**src/rtl/ring_decode.sv**
```systemverilog
// ---------------------------------------------------------------------------
// ring_decode
//
// Purpose:
//   Watches a ring counter and decodes it. Each sample taken while ring_vld
//   is high is checked for legality (exactly one bit set). The position of
//   the set bit is reported in binary. A small tracker confirms that the
//   ring rotates right, one position per accepted sample, with bit 0
//   wrapping to the MSB. The tracker then counts complete revolutions and
//   flags sequence errors.
//
// Ports:
//   clk        - sole clock, rising edge
//   rst        - asynchronous, active-high reset
//   ring_in    - ring-counter state to decode (CNT_SIZE bits)
//   ring_vld   - ring_in is accepted on an edge only when this is high
//   clr_err    - clears err / err_cnt (a coincident new error still wins)
//   idx        - binary position of the set bit in the last legal sample
//   onehot_ok  - last accepted sample had exactly one bit set
//   locked     - tracker is following a correct right rotation
//   rev_pulse  - one-cycle pulse for each completed revolution
//   rev_cnt    - revolution count, wraps 255 -> 0
//   err        - sticky sequence-error flag
//   err_cnt    - sequence-error count, saturates at 255
//
// All outputs are registered. A sample accepted on edge k shows up in the
// outputs right after edge k.
// ---------------------------------------------------------------------------
module ring_decode #(
    parameter int CNT_SIZE = 8,
    parameter int IDX_W    = 3
) (
    input  logic                clk,
    input  logic                rst,
    input  logic [CNT_SIZE-1:0] ring_in,
    input  logic                ring_vld,
    input  logic                clr_err,
    output logic [IDX_W-1:0]    idx,
    output logic                onehot_ok,
    output logic                locked,
    output logic                rev_pulse,
    output logic [7:0]          rev_cnt,
    output logic                err,
    output logic [7:0]          err_cnt
);

    // Tracker states. SEARCH waits for any legal sample. CONFIRM holds one
    // candidate position and waits for its right-rotation successor.
    // LOCKED follows the rotation and treats any deviation as an error.
    typedef enum logic [1:0] {
        SEARCH  = 2'd0,
        CONFIRM = 2'd1,
        LOCKED  = 2'd2
    } state_t;

    state_t state;
    state_t state_next;

    logic               sample_nonzero;
    logic               sample_multi;
    logic               sample_legal;
    logic [IDX_W-1:0]   sample_pos;
    logic [IDX_W-1:0]   expected_pos;
    logic               in_sequence;
    logic               wrap_step;
    logic               seq_error;
    logic               count_rev;

    // Sample decode. A vector is one-hot when it is non-zero and clearing
    // its lowest set bit leaves nothing behind. The position encoder ORs the
    // index of every set bit. For a legal sample this gives exactly the
    // position of the single set bit. For an illegal sample the value is
    // meaningless, and it is never used because idx only loads on legal
    // samples.
    always_comb begin
        sample_nonzero = |ring_in;
        sample_multi   = |(ring_in & (ring_in - CNT_SIZE'(1)));
        sample_legal   = sample_nonzero && !sample_multi;
        sample_pos     = '0;
        for (int i = 0; i < CNT_SIZE; i++) begin
            if (ring_in[i]) begin
                sample_pos = sample_pos | IDX_W'(i);
            end
        end
    end

    // Successor prediction. idx always holds the last legal position, and
    // that is also the position the tracker is waiting to see succeeded. A
    // right rotation moves the set bit down by one, and position 0 wraps to
    // the MSB. Stepping out of position 0 is what marks a finished
    // revolution.
    always_comb begin
        expected_pos = (idx == '0) ? IDX_W'(CNT_SIZE - 1) : (idx - IDX_W'(1));
        in_sequence  = sample_legal && (sample_pos == expected_pos);
        wrap_step    = in_sequence && (idx == '0);
    end

    // State register for the tracker. Reset always drops back to SEARCH, so
    // that no history survives a reset.
    always_ff @(posedge clk or posedge rst) begin
        if (rst) begin
            state <= SEARCH;
        end else begin
            state <= state_next;
        end
    end

    // Next-state logic for the tracker, plus the per-edge events it raises.
    // Nothing moves while ring_vld is low. Mismatches in CONFIRM simply
    // retrain on the new position. Only LOCKED reports errors. The step that
    // enters LOCKED counts as a revolution when it wraps 0 -> MSB, the same
    // as any wrap taken while already locked.
    always_comb begin
        state_next = state;
        seq_error  = 1'b0;
        count_rev  = 1'b0;
        if (ring_vld) begin
            case (state)
                SEARCH: begin
                    if (sample_legal) begin
                        state_next = CONFIRM;
                    end
                end
                CONFIRM: begin
                    if (!sample_legal) begin
                        state_next = SEARCH;
                    end else if (in_sequence) begin
                        state_next = LOCKED;
                        count_rev  = wrap_step;
                    end
                end
                LOCKED: begin
                    if (in_sequence) begin
                        count_rev = wrap_step;
                    end else begin
                        state_next = SEARCH;
                        seq_error  = 1'b1;
                    end
                end
                default: begin
                    state_next = SEARCH;
                end
            endcase
        end
    end

    // Decode outputs. onehot_ok reflects every accepted sample. idx only
    // takes legal positions, so after a bad sample it still shows where the
    // ring last was. locked comes from the next state, so it is a registered
    // copy of "the tracker is in LOCKED" without any extra cycle of lag.
    always_ff @(posedge clk or posedge rst) begin
        if (rst) begin
            idx       <= '0;
            onehot_ok <= 1'b0;
            locked    <= 1'b0;
        end else begin
            locked <= (state_next == LOCKED);
            if (ring_vld) begin
                onehot_ok <= sample_legal;
                if (sample_legal) begin
                    idx <= sample_pos;
                end
            end
        end
    end

    // Revolution bookkeeping. The pulse is rebuilt every cycle, so it
    // falls back to 0 on any edge that does not complete a revolution. This
    // includes idle edges. The counter is free-running modulo 256.
    always_ff @(posedge clk or posedge rst) begin
        if (rst) begin
            rev_pulse <= 1'b0;
            rev_cnt   <= 8'd0;
        end else begin
            rev_pulse <= count_rev;
            if (count_rev) begin
                rev_cnt <= rev_cnt + 8'd1;
            end
        end
    end

    // Error bookkeeping. A new error takes priority over a clear. If both
    // land on the same edge, the clear wipes the old count and the new error
    // is then counted on top of it, so the result is exactly 1. The
    // counter saturates rather than wrapping. This keeps a burst of errors
    // from ever reading back as "few errors". clr_err works whether or not
    // a sample is being accepted.
    always_ff @(posedge clk or posedge rst) begin
        if (rst) begin
            err     <= 1'b0;
            err_cnt <= 8'd0;
        end else if (seq_error) begin
            err <= 1'b1;
            if (clr_err) begin
                err_cnt <= 8'd1;
            end else if (err_cnt != 8'hFF) begin
                err_cnt <= err_cnt + 8'd1;
            end
        end else if (clr_err) begin
            err     <= 1'b0;
            err_cnt <= 8'd0;
        end
    end

endmodule

```
**config.mk**
```make
export PLATFORM = asap7
export DESIGN_NAME = ring_decode
export DESIGN_NICKNAME = d
export VERILOG_FILES = /design/src/rtl/ring_decode.sv
export SDC_FILE = /design/constraint.sdc
export NUM_CORES = 1
export LEC_CHECK = 0
export ABC_AREA = 1
export BUFFER_PORTS_ARGS = -buffer_cell BUFx2_ASAP7_75t_R
export CORE_UTILIZATION = 45
export CORNER = TC
export CTS_CLUSTER_SIZE = 25
export DETAILED_ROUTE_END_ITERATION = 16
export GPL_TIMING_DRIVEN = 1
export PLACE_DENSITY = 0.67
export SYNTH_ARGS = -nofsm -noshare
export SYNTH_HDL_FRONTEND = slang
export SYNTH_SLANG_ARGS = --single-unit
```
**constraint.sdc**
```tcl
# times in ps, capacitances in fF
create_clock -name clk -period 397 [get_ports clk]
set_clock_uncertainty 15 [all_clocks]
set_input_delay 19.85 -clock clk [delete_from_list [all_inputs] [get_ports clk]]
set_output_delay 19.85 -clock clk [all_outputs]
set_load 1 [all_outputs]
```
==> results_dict.tcl, run 1 <==
set metrics [dict create \
    yosys-top-cells-area "DFFASRHQNx1, OAI21x1, INVx1" \
    cts.clk_slew.worst_paths_ps 42 \
    drt-initial-drc-count 17 \
    drive_above_1_share 0.285 \
    status "finished, final reports clean" \
    synth_top_cell_by_area "DFFASRHQNx1" \
    synth_area_per_cell_sq_um 0.133 \
    routabilityCongestion 0.535 \
    wl_per_cell_um 1.27 \
    async_flop_share 1.00 \
    synth_seq_cells 25 \
    place_worst_setup_slack_ps 67.1 \
    synth_top_area_frac 0.352 \
    arrival_ps 367 \
    min_period_ps 346 \
    diodes 0 \
    ir_drop_v 0.00144 \
    grt-ovfl-total 0 \
    htree_levels 1 \
    die_y_um 9.74 \
    setup_slack_ps 50.6 \
    slew_headroom 0.350 \
    power_density_mw_per_mm2 3910 \
    num_vias 1741 \
    whs_ps 0.581 \
    wl_m3_um 205 \
    fin_crit_sh 0.873 \
    power.leakage_nw 24.5 \
    synth_warnings 1 \
    port-buffer-count 34 \
    grt_pass1_vias 1720 \
    cts-root-buf "BUFx2" \
    synth_common_cells "INVx1, OAI21x1, DFFASRHQNx1" \
    grt_max_degree 26 \
    maxCapViolCount 0 \
    finalSetupViolCount 0 \
    wl_m2_um 166 \
    tightest_slew_ps 208 \
    cts_tree "done" \
    die_x_um 9.74 \
    criticalPathCategory "reg -> reg" \
    yosysMostFrequentCell "INVx1" \
    netlist_instances 202 \
    netlist_area_sq_um 26.9 \
    cp-start-kind "flop" \
    area_growth_pct 21.2 \
    final_antenna_net_count 0 \
    ioPinCount 35 \
    tns_ps 0 \
    clock_latency_ps 50 \
    vias_per_cell 5.34 \
    rows 28 \
    fmaxAchievable_ghz 2.89 \
    cp_max_fo 9 \
    worstPathRequired_ps 417 \
    seq_area_frac_synth 0.352 \
    r2r-start "idx[1]" \
    dp_hpwl_um 343 \
    first_pass_iters 4 \
    clock_sinks 25 \
    dp.cells 314 \
    end_kind "flop" \
    grt_setup_unrepaired "no" \
    finalWirelength_um 414 \
    drc 0 \
    wl_m4_um 27 \
    cts_buffers 3 \
    startpoint "idx[1]" \
    core-area_sq_um 58.0 \
    start_util 0.465 \
    slew_viol_final 0 \
    final_nets 283 \
    hp-class "in -> reg" \
    grt.total_usage 0.0571 \
    grt_pass1_wl_um 729 \
    clock_path_buffers 2 \
    ys_types 26 \
    fillers 335 \
    die_area_sq_um 94.8 \
    finalNonFillerCells 326 \
    yosys_most_used_dff "DFFASRHQNx1" \
    min-delay-start "ring_in[7]" \
    power_mw 0.128 \
    finalHoldViolations 0 \
    cts.repair.resized 0 \
]
==> report_power, final <==
group	internal, mW	total, mW	switching [mW]
clock network	0.0103	0.0321	0.0218
registers	0.0468	0.0538	0.00702
logic	0.0171	0.0417	0.0246
total	0.0742	0.128	0.0534
==> logic make-up (layout without fill, tap and decap cells) <==
group / count (synthesis) / in the layout / share of synthesized area
buffers and inverters: 49 / 93 / 0.0909
adders and majority gates: 1 / 1 / 0.00541
DFF: 25 / 25 / 0.352
and+or+nand+nor: 63 / 63 / 0.264
other: 1 / 25 / 0.00162
AOI/OAI and AO/OA: 50 / 50 / 0.209
xor gates and xnor gates: 13 / 13 / 0.0774
==> what timing repair did <==
action	in CTS	in global routing
setup buffers	0	0
hold buffers	8	0
endpoints found under the hold margin	7	0
endpoints found under the setup margin	0	0
==> critical path, stage by stage (launching register included) <==
cell         delay (ps)
DFFASRHQNx1         101
INVx2                24
NAND3x1              27
INVx1                13
OAI21x1              14
AOI21x1              22
AOI21x1              56
NAND2x1              21
AOI21x1              16
BUFx2                20
==> metal layers <==
| layer | track usage | part of all wire | vias to the layer above |
|---|---|---|---|
| M4 | 0.0190 | 0.065 | 17 |
| M5 | 0.0193 | 0.034 | 0 |
| M2 | 0.126 | 0.40 | 929 |
| M6 | 0 | 0 | 0 |
| M3 | 0.113 | 0.50 | 61 |
| M1 | - | - | 734 |
| M7 | 0 | 0 | - |
==> area by class of cell <==
type	count	area [sq um]	share of cell area
repair buffers	43	3.15	0.0964
inverters	46	2.04	0.0625
flip-flops and latches	25	9.48	0.290
clock buffers	4	0.292	0.00893
tie cells	25	1.09	0.0335
multi-input cells	127	15.0	0.458
well taps	56	1.63	0.0500
==> sequential cells by signal, indices dropped and copies added, names as in the netlist <==
register,flops
rev_cnt,8
err,1
rev_pulse,1
err_cnt,8
onehot_ok,1
state,2
idx,3
locked,1
==> cell usage in the layout (no fill, tap or decap), types with 3 or more instances in the layout <==
| master | instances |
|---|---|
| AND2x2 | 4 |
| AND3x1 | 3 |
| AO21x1 | 9 |
| AOI21x1 | 11 |
| BUFx2 | 46 |
| DFFASRHQNx1 | 25 |
| INVx1 | 44 |
| NAND2x1 | 16 |
| NAND3x1 | 7 |
| NOR2x1 | 20 |
| NOR2x2 | 3 |
| OAI21x1 | 28 |
| TIEHIx1 | 25 |
| XOR2x2 | 12 |
==> path summary, 6_finish.rpt <==
check	to	slack (ps)	depth (start not counted)
min reg2reg	err_cnt[2]	39	1
min in group asynchronous	rev_cnt[2]	2	2
max	err_cnt[7]	51	9
max reg2reg	err_cnt[7]	51	9
max in group asynchronous	locked	331	2
min	idx[1]	0.6	4
==> per-stage QoR <==
stage               instance area, sq um  utilization
floorplan                           28.0            -
global placement                    31.8        0.548
detailed placement                  31.8        0.548
CTS                                 32.7        0.563
global route                        32.7        0.563
finish                              32.7        0.563
Power figures use the tool's default switching activity.
==> run 2, diff against run 1 <==
ABC_AREA = unset   (was 1)
CAP_MARGIN = 20   (was unset)
CORE_MARGIN = 1   (was unset)
PLACE_DENSITY = 0.69   (was 0.67)
==> run 2 against run 1 <==
  * Sequential share of layout area increased by 4.9 points
  * Flip-flop and latch count unchanged
  * Synthesized cell count decreased by 21%
  * Largest power group unchanged
  * Worst setup slack improved by 1.9 ps
  * Critical path type unchanged
  * Critical endpoint is now rev_cnt[5]
==> results_dict.tcl, run 2 <==
set metrics [dict create \
    clock_path_buffers 2 \
    rows 25 \
    tightest_slew_ps 216 \
    wl_per_cell_um 1.57 \
    routabilityCongestion 0.517 \
    clock_sinks 25 \
    grt_setup_unrepaired "no" \
    power_density_mw_per_mm2 4250 \
    clock_latency_ps 49 \
    regArea_sq_um 9.48 \
    power_mw 0.119 \
    grt_pass1_vias 1610 \
    grt_pass1_wl_um 699 \
    die_y_um 9.08 \
    netlist_area_sq_um 22.5 \
    arrival_ps 361 \
    die_area_sq_um 82.4 \
    synth_seq_cells 25 \
    finalNonFillerCells 275 \
    cp_cell_sequence "XNOR2x2 -> OR5x1 -> AO211x2 -> AO31x2 -> OR5x1 -> AOI21x1" \
    criticalPathCategory "reg -> reg" \
    vias_per_cell 6.11 \
    drc 0 \
    final_antenna_net_count 0 \
    core-area_sq_um 47.4 \
    first_pass_iters 2 \
    critPathTopFamily "simple AND/OR/NAND/NOR gates" \
    grt-ovfl-total 0 \
    power.leakage_nw 20.1 \
    worst_path_max_delay_cell "DFFASRHQNx1" \
    async_flop_share 1.00 \
    synth_area_per_cell_sq_um 0.141 \
    fmaxAchievable_ghz 2.90 \
    yosys-top-cells-area "DFFASRHQNx1, INVx1, OA21x2" \
    fin_crit_sh 0.868 \
    cp-start-kind "flop" \
    port-buffer-count 34 \
    cts_tree "done" \
    num_vias 1681 \
    multi_input_area_sq_um 11.2 \
    fillers 266 \
    ys_types 31 \
    diodes 0 \
    dp_hpwl_um 330 \
    cts-root-buf "BUFx2" \
    tns_ps 0 \
    crit_path_max_incr_delay_ps 86 \
    yosysMostFrequentCell "INVx1" \
    synth_common_cells "INVx1, DFFASRHQNx1, AO21x1" \
    min_period_ps 345 \
    cts.repair.resized 0 \
    seq_area_frac_synth 0.421 \
    drive_above_1_share 0.324 \
    yosys_most_used_dff "DFFASRHQNx1" \
    grt_max_degree 26 \
    die_x_um 9.08 \
    cts.clk_slew.worst_paths_ps 41 \
    layout_commonest_cell "BUFx2" \
    start_util 0.475 \
    synth_top_area_frac 0.421 \
    finalHoldViolations 0 \
    htree_levels 1 \
    slew_viol_final 0 \
    cp_num_buf_inv 0 \
    slew_headroom 0.326 \
    finalSetupViolCount 0 \
    drt-initial-drc-count 26 \
    maxCapViolCount 0 \
    synth_top_cell_by_area "DFFASRHQNx1" \
    netlist_instances 160 \
    ioPinCount 35 \
    area_growth_pct 24.1 \
    worstPathRequired_ps 414 \
    largestRegisters "err_cnt (8), rev_cnt (8), idx (3)" \
    end_kind "flop" \
    final_nets 238 \
    cts_buffers 3 \
    dp.cells 264 \
    grt.total_usage 0.0675 \
    synth_warnings 1 \
    final_cell_mix "BUFx2, INVx1, DFFASRHQNx1, TIEHIx1, AO21x1" \
    ir_drop_v 0.00121 \
    cpMostUsedCell "OR5x1" \
    finalWirelength_um 433 \
    status "finished, final reports clean" \
    cp_max_fo 7 \
    hp-class "in -> async" \
]
-- run 2: cell count changes in the layout (fill, tap and decap cells not counted), sizes merged, moves of 8 or more --
cell / change
NOR2: -19
INV: -14
NAND2: -9
AOI21: -9
OAI21: -26
OR4: +8
XOR2: -12
OA21: +10
-- run 2: logic make-up (layout without fill, tap and decap cells) --
logic type	after synthesis	after routing	synth area share
AND/OR/NAND/NOR	52	52	0.234
AO/OA/AOI/OAI	37	37	0.199
buffers and inverters	36	77	0.0783
flip-flops	25	25	0.421
XOR/XNOR	8	8	0.0595
adder cells (fa/ha/maj)	1	1	0.00583
other	1	25	0.00194
-- run 2: timing repair --
| item | in CTS | in global routing |
|---|---|---|
| hold endpoints to repair | 14 | 0 |
| setup buffers | 0 | 0 |
| hold buffers | 7 | 0 |
| endpoints found under the setup margin | 0 | 0 |
-- run 2: routing by layer --
metal | vias up | GRT usage | wire length [um]
M1 | 654 | - | -
M2 | 917 | 0.141 | 159
M3 | 87 | 0.137 | 216
M4 | 23 | 0.0217 | 37
M5 | 0 | 0.0298 | 20
M6 | 0 | 0 | 0
M7 | - | 0 | 0
-- run 2: area by class of cell --
class	count	area share
tie cells	25	0.0391
well taps	50	0.0522
flip-flops and latches	25	0.339
repair buffers	41	0.107
inverters	32	0.0501
multi-input cells	98	0.402
clock buffers	4	0.0104
-- run 2: stage by stage --
| step | utilization | setup WS [ps] | hold WS (ps) | cell area, sq um |
|---|---|---|---|---|
| finish | 0.590 | 52.5 | 3.52 | 27.9 |
| global route | 0.590 | 47.5 | 3.25 | 27.9 |
| global placement | 0.573 | 65.0 | 27.5 | 27.1 |
| detailed placement | 0.573 | 57.9 | 27.6 | 27.1 |
| floorplan | - | 69.3 | 24.8 | 23.6 |
| CTS | 0.590 | 55.2 | 2.83 | 27.9 |
-- run 2: worst paths after layout --
| path | startpoint | to | slack [ps] | depth (start not counted) |
|---|---|---|---|---|
| max in group asynchronous | rst | err_cnt[7] | 328 | 2 |
| max reg2reg | state[1] | rev_cnt[5] | 52 | 6 |
| min | rst | rev_cnt[2] | 4 | 2 |
| max | state[1] | rev_cnt[5] | 52 | 6 |
| min reg2reg | err | err | 40 | 1 |
| min in group clk | clr_err | err_cnt[6] | 14 | 5 |
-- run 2: power breakdown --
part	total, mW	internal, mW	switching, mW
clock network	0.0317	0.0103	0.0214
logic	0.0335	0.0154	0.0181
registers	0.0534	0.0495	0.00393
==> run 3, diff against run 2 <==
PLACE_DENSITY = 0.68   (was 0.69)
==> run 3 against run 2 <==
  * The run now ends with negative hold slack unresolved
  * Critical path depth is the same
  * Cell count shrank 0.36%
  * Final area shrank 0.21%
  * Sequential share of layout area up 0.071 points
  * Non-clock buffer count fell by 1
  * Wire length shrank 5.3%
  * Critical path type unchanged
  * Critical endpoint unchanged
  * Largest power group unchanged
==> results_dict.tcl, run 3 (same netlist as run 2, synthesis figures left out) <==
set metrics [dict create \
    status "finished, violations left" \
    violations "negative hold slack" \
    area_growth_pct 23.8 \
    finalWirelength_um 410 \
    final_antenna_net_count 0 \
    end_kind "flop" \
    tns_ps 0 \
    finalHoldViolations 2 \
    routabilityCongestion 0.504 \
    first_pass_iters 2 \
    drive_above_1_share 0.321 \
    largestRegisters "err_cnt (8), rev_cnt (8), idx (3)" \
    cts.clk_slew.worst_paths_ps 46 \
    criticalPathCategory "reg -> reg" \
    fmaxAchievable_ghz 2.92 \
    worstPathRequired_ps 414 \
    grt_pass1_wl_um 678 \
    regArea_sq_um 9.48 \
    clock_path_buffers 2 \
    maxCapViolCount 0 \
    fin_crit_sh 0.862 \
    ir_drop_v 0.00137 \
    arrival_ps 360 \
    power.leakage_nw 20.1 \
    drt-initial-drc-count 61 \
    dpl_cell_area_sq_um 27.1 \
    dp_hpwl_um 323 \
    multi_input_area_sq_um 11.2 \
    power_density_mw_per_mm2 4270 \
    die_x_um 9.08 \
    grt_setup_unrepaired "no" \
    finalSetupViolCount 0 \
    whs_ps -0.0364 \
    grt-ovfl-total 0 \
    hp-class "in -> async" \
    final_cell_mix "BUFx2, INVx1, DFFASRHQNx1, TIEHIx1, AO21x1" \
    cts_tree "done" \
    wl_per_cell_um 1.50 \
    port-buffer-count 34 \
    postCtsSetupRepairBufs 0 \
    grt_max_degree 26 \
    tightest_slew_ps 211 \
    design_area_sq_um 27.9 \
    diodes 0 \
    final_nets 237 \
    grt_pass1_vias 1596 \
    die_area_sq_um 82.4 \
    cts-root-buf "BUFx2" \
    slew_headroom 0.342 \
    clock_sinks 25 \
    clock_latency_ps 51 \
    ioPinCount 35 \
    start_util 0.475 \
    drc 0 \
    rows 25 \
    num_vias 1680 \
    cp-start-kind "flop" \
    htree_levels 1 \
    vias_per_cell 6.13 \
    grt.total_usage 0.0642 \
    layout_commonest_cell "BUFx2" \
    slew_viol_final 0 \
    cp_max_fo 7 \
    fillers 260 \
    die_y_um 9.08 \
    min_period_ps 342 \
    core-area_sq_um 47.4 \
    power_mw 0.119 \
    cts_buffers 3 \
    cts.repair.resized 0 \
]
-- run 3: metal layers --
layer | up-vias | track usage | wire length (um)
M1 | 653 | - | -
M2 | 915 | 0.138 | 151
M3 | 92 | 0.134 | 205
M4 | 20 | 0.0181 | 37
M5 | 0 | 0.0222 | 16
M6 | 0 | 0 | 0
M7 | - | 0 | 0
-- run 3: area by class of cell --
| type | instances | share of cell area |
|---|---|---|
| Sequential cell | 25 | 0.340 |
| Multi-Input combinational cell | 98 | 0.403 |
| Timing Repair Buffer | 40 | 0.105 |
| Clock inverter | 1 | 0.00314 |
| Tie cell | 25 | 0.0392 |
| Clock buffer | 3 | 0.00784 |
| Inverter | 32 | 0.0502 |
| Tap cell | 50 | 0.0523 |
-- run 3: what timing repair did --
item / in CTS / in global routing
endpoints found under the setup margin: 0 / 0
hold buffers: 6 / 0
hold endpoints to repair: 14 / 0
-- run 3: path summary, 6_finish.rpt --
kind	from	to	slack, ps	depth (start not counted)
min in group clk	ring_vld	state[1]	2	4
max in group asynchronous	rst	idx[1]	329	2
min	rst	err_cnt[7]	-0.04	2
min reg2reg	err	err	40	1
max reg2reg	state[1]	rev_cnt[5]	55	6
max	state[1]	rev_cnt[5]	55	6
-- run 3: where the power goes --
group	leakage (nW)	internal [mW]	switching [mW]	total (mW)
sequential	3.77	0.0495	0.00389	0.0534
clock	0.307	0.00915	0.0236	0.0327
combinational	16.0	0.0153	0.0179	0.0332
total	20.1	0.0739	0.0454	0.119
-- run 3: metrics by stage --
stage / std cells / utilization / hold slack, ps / worst slack [ps]
floorplan: 184 / - / 24.8 / 69.3
global placement: 264 / 0.573 / 27.0 / 64.7
detailed placement: 264 / 0.573 / 26.8 / 59.9
CTS: 274 / 0.589 / 0.0519 / 55.5
global route: 274 / 0.589 / 1.69 / 48.1
finish: 274 / 0.589 / -0.0364 / 54.6
-- run 3: worst max-delay path, stage by stage (launching register included) --
cell,delay (ps)
DFFASRHQNx1,85
XNOR2x2,49
OR5x1,49
AO211x2,25
AO31x2,29
OR5x1,55
AOI21x1,15
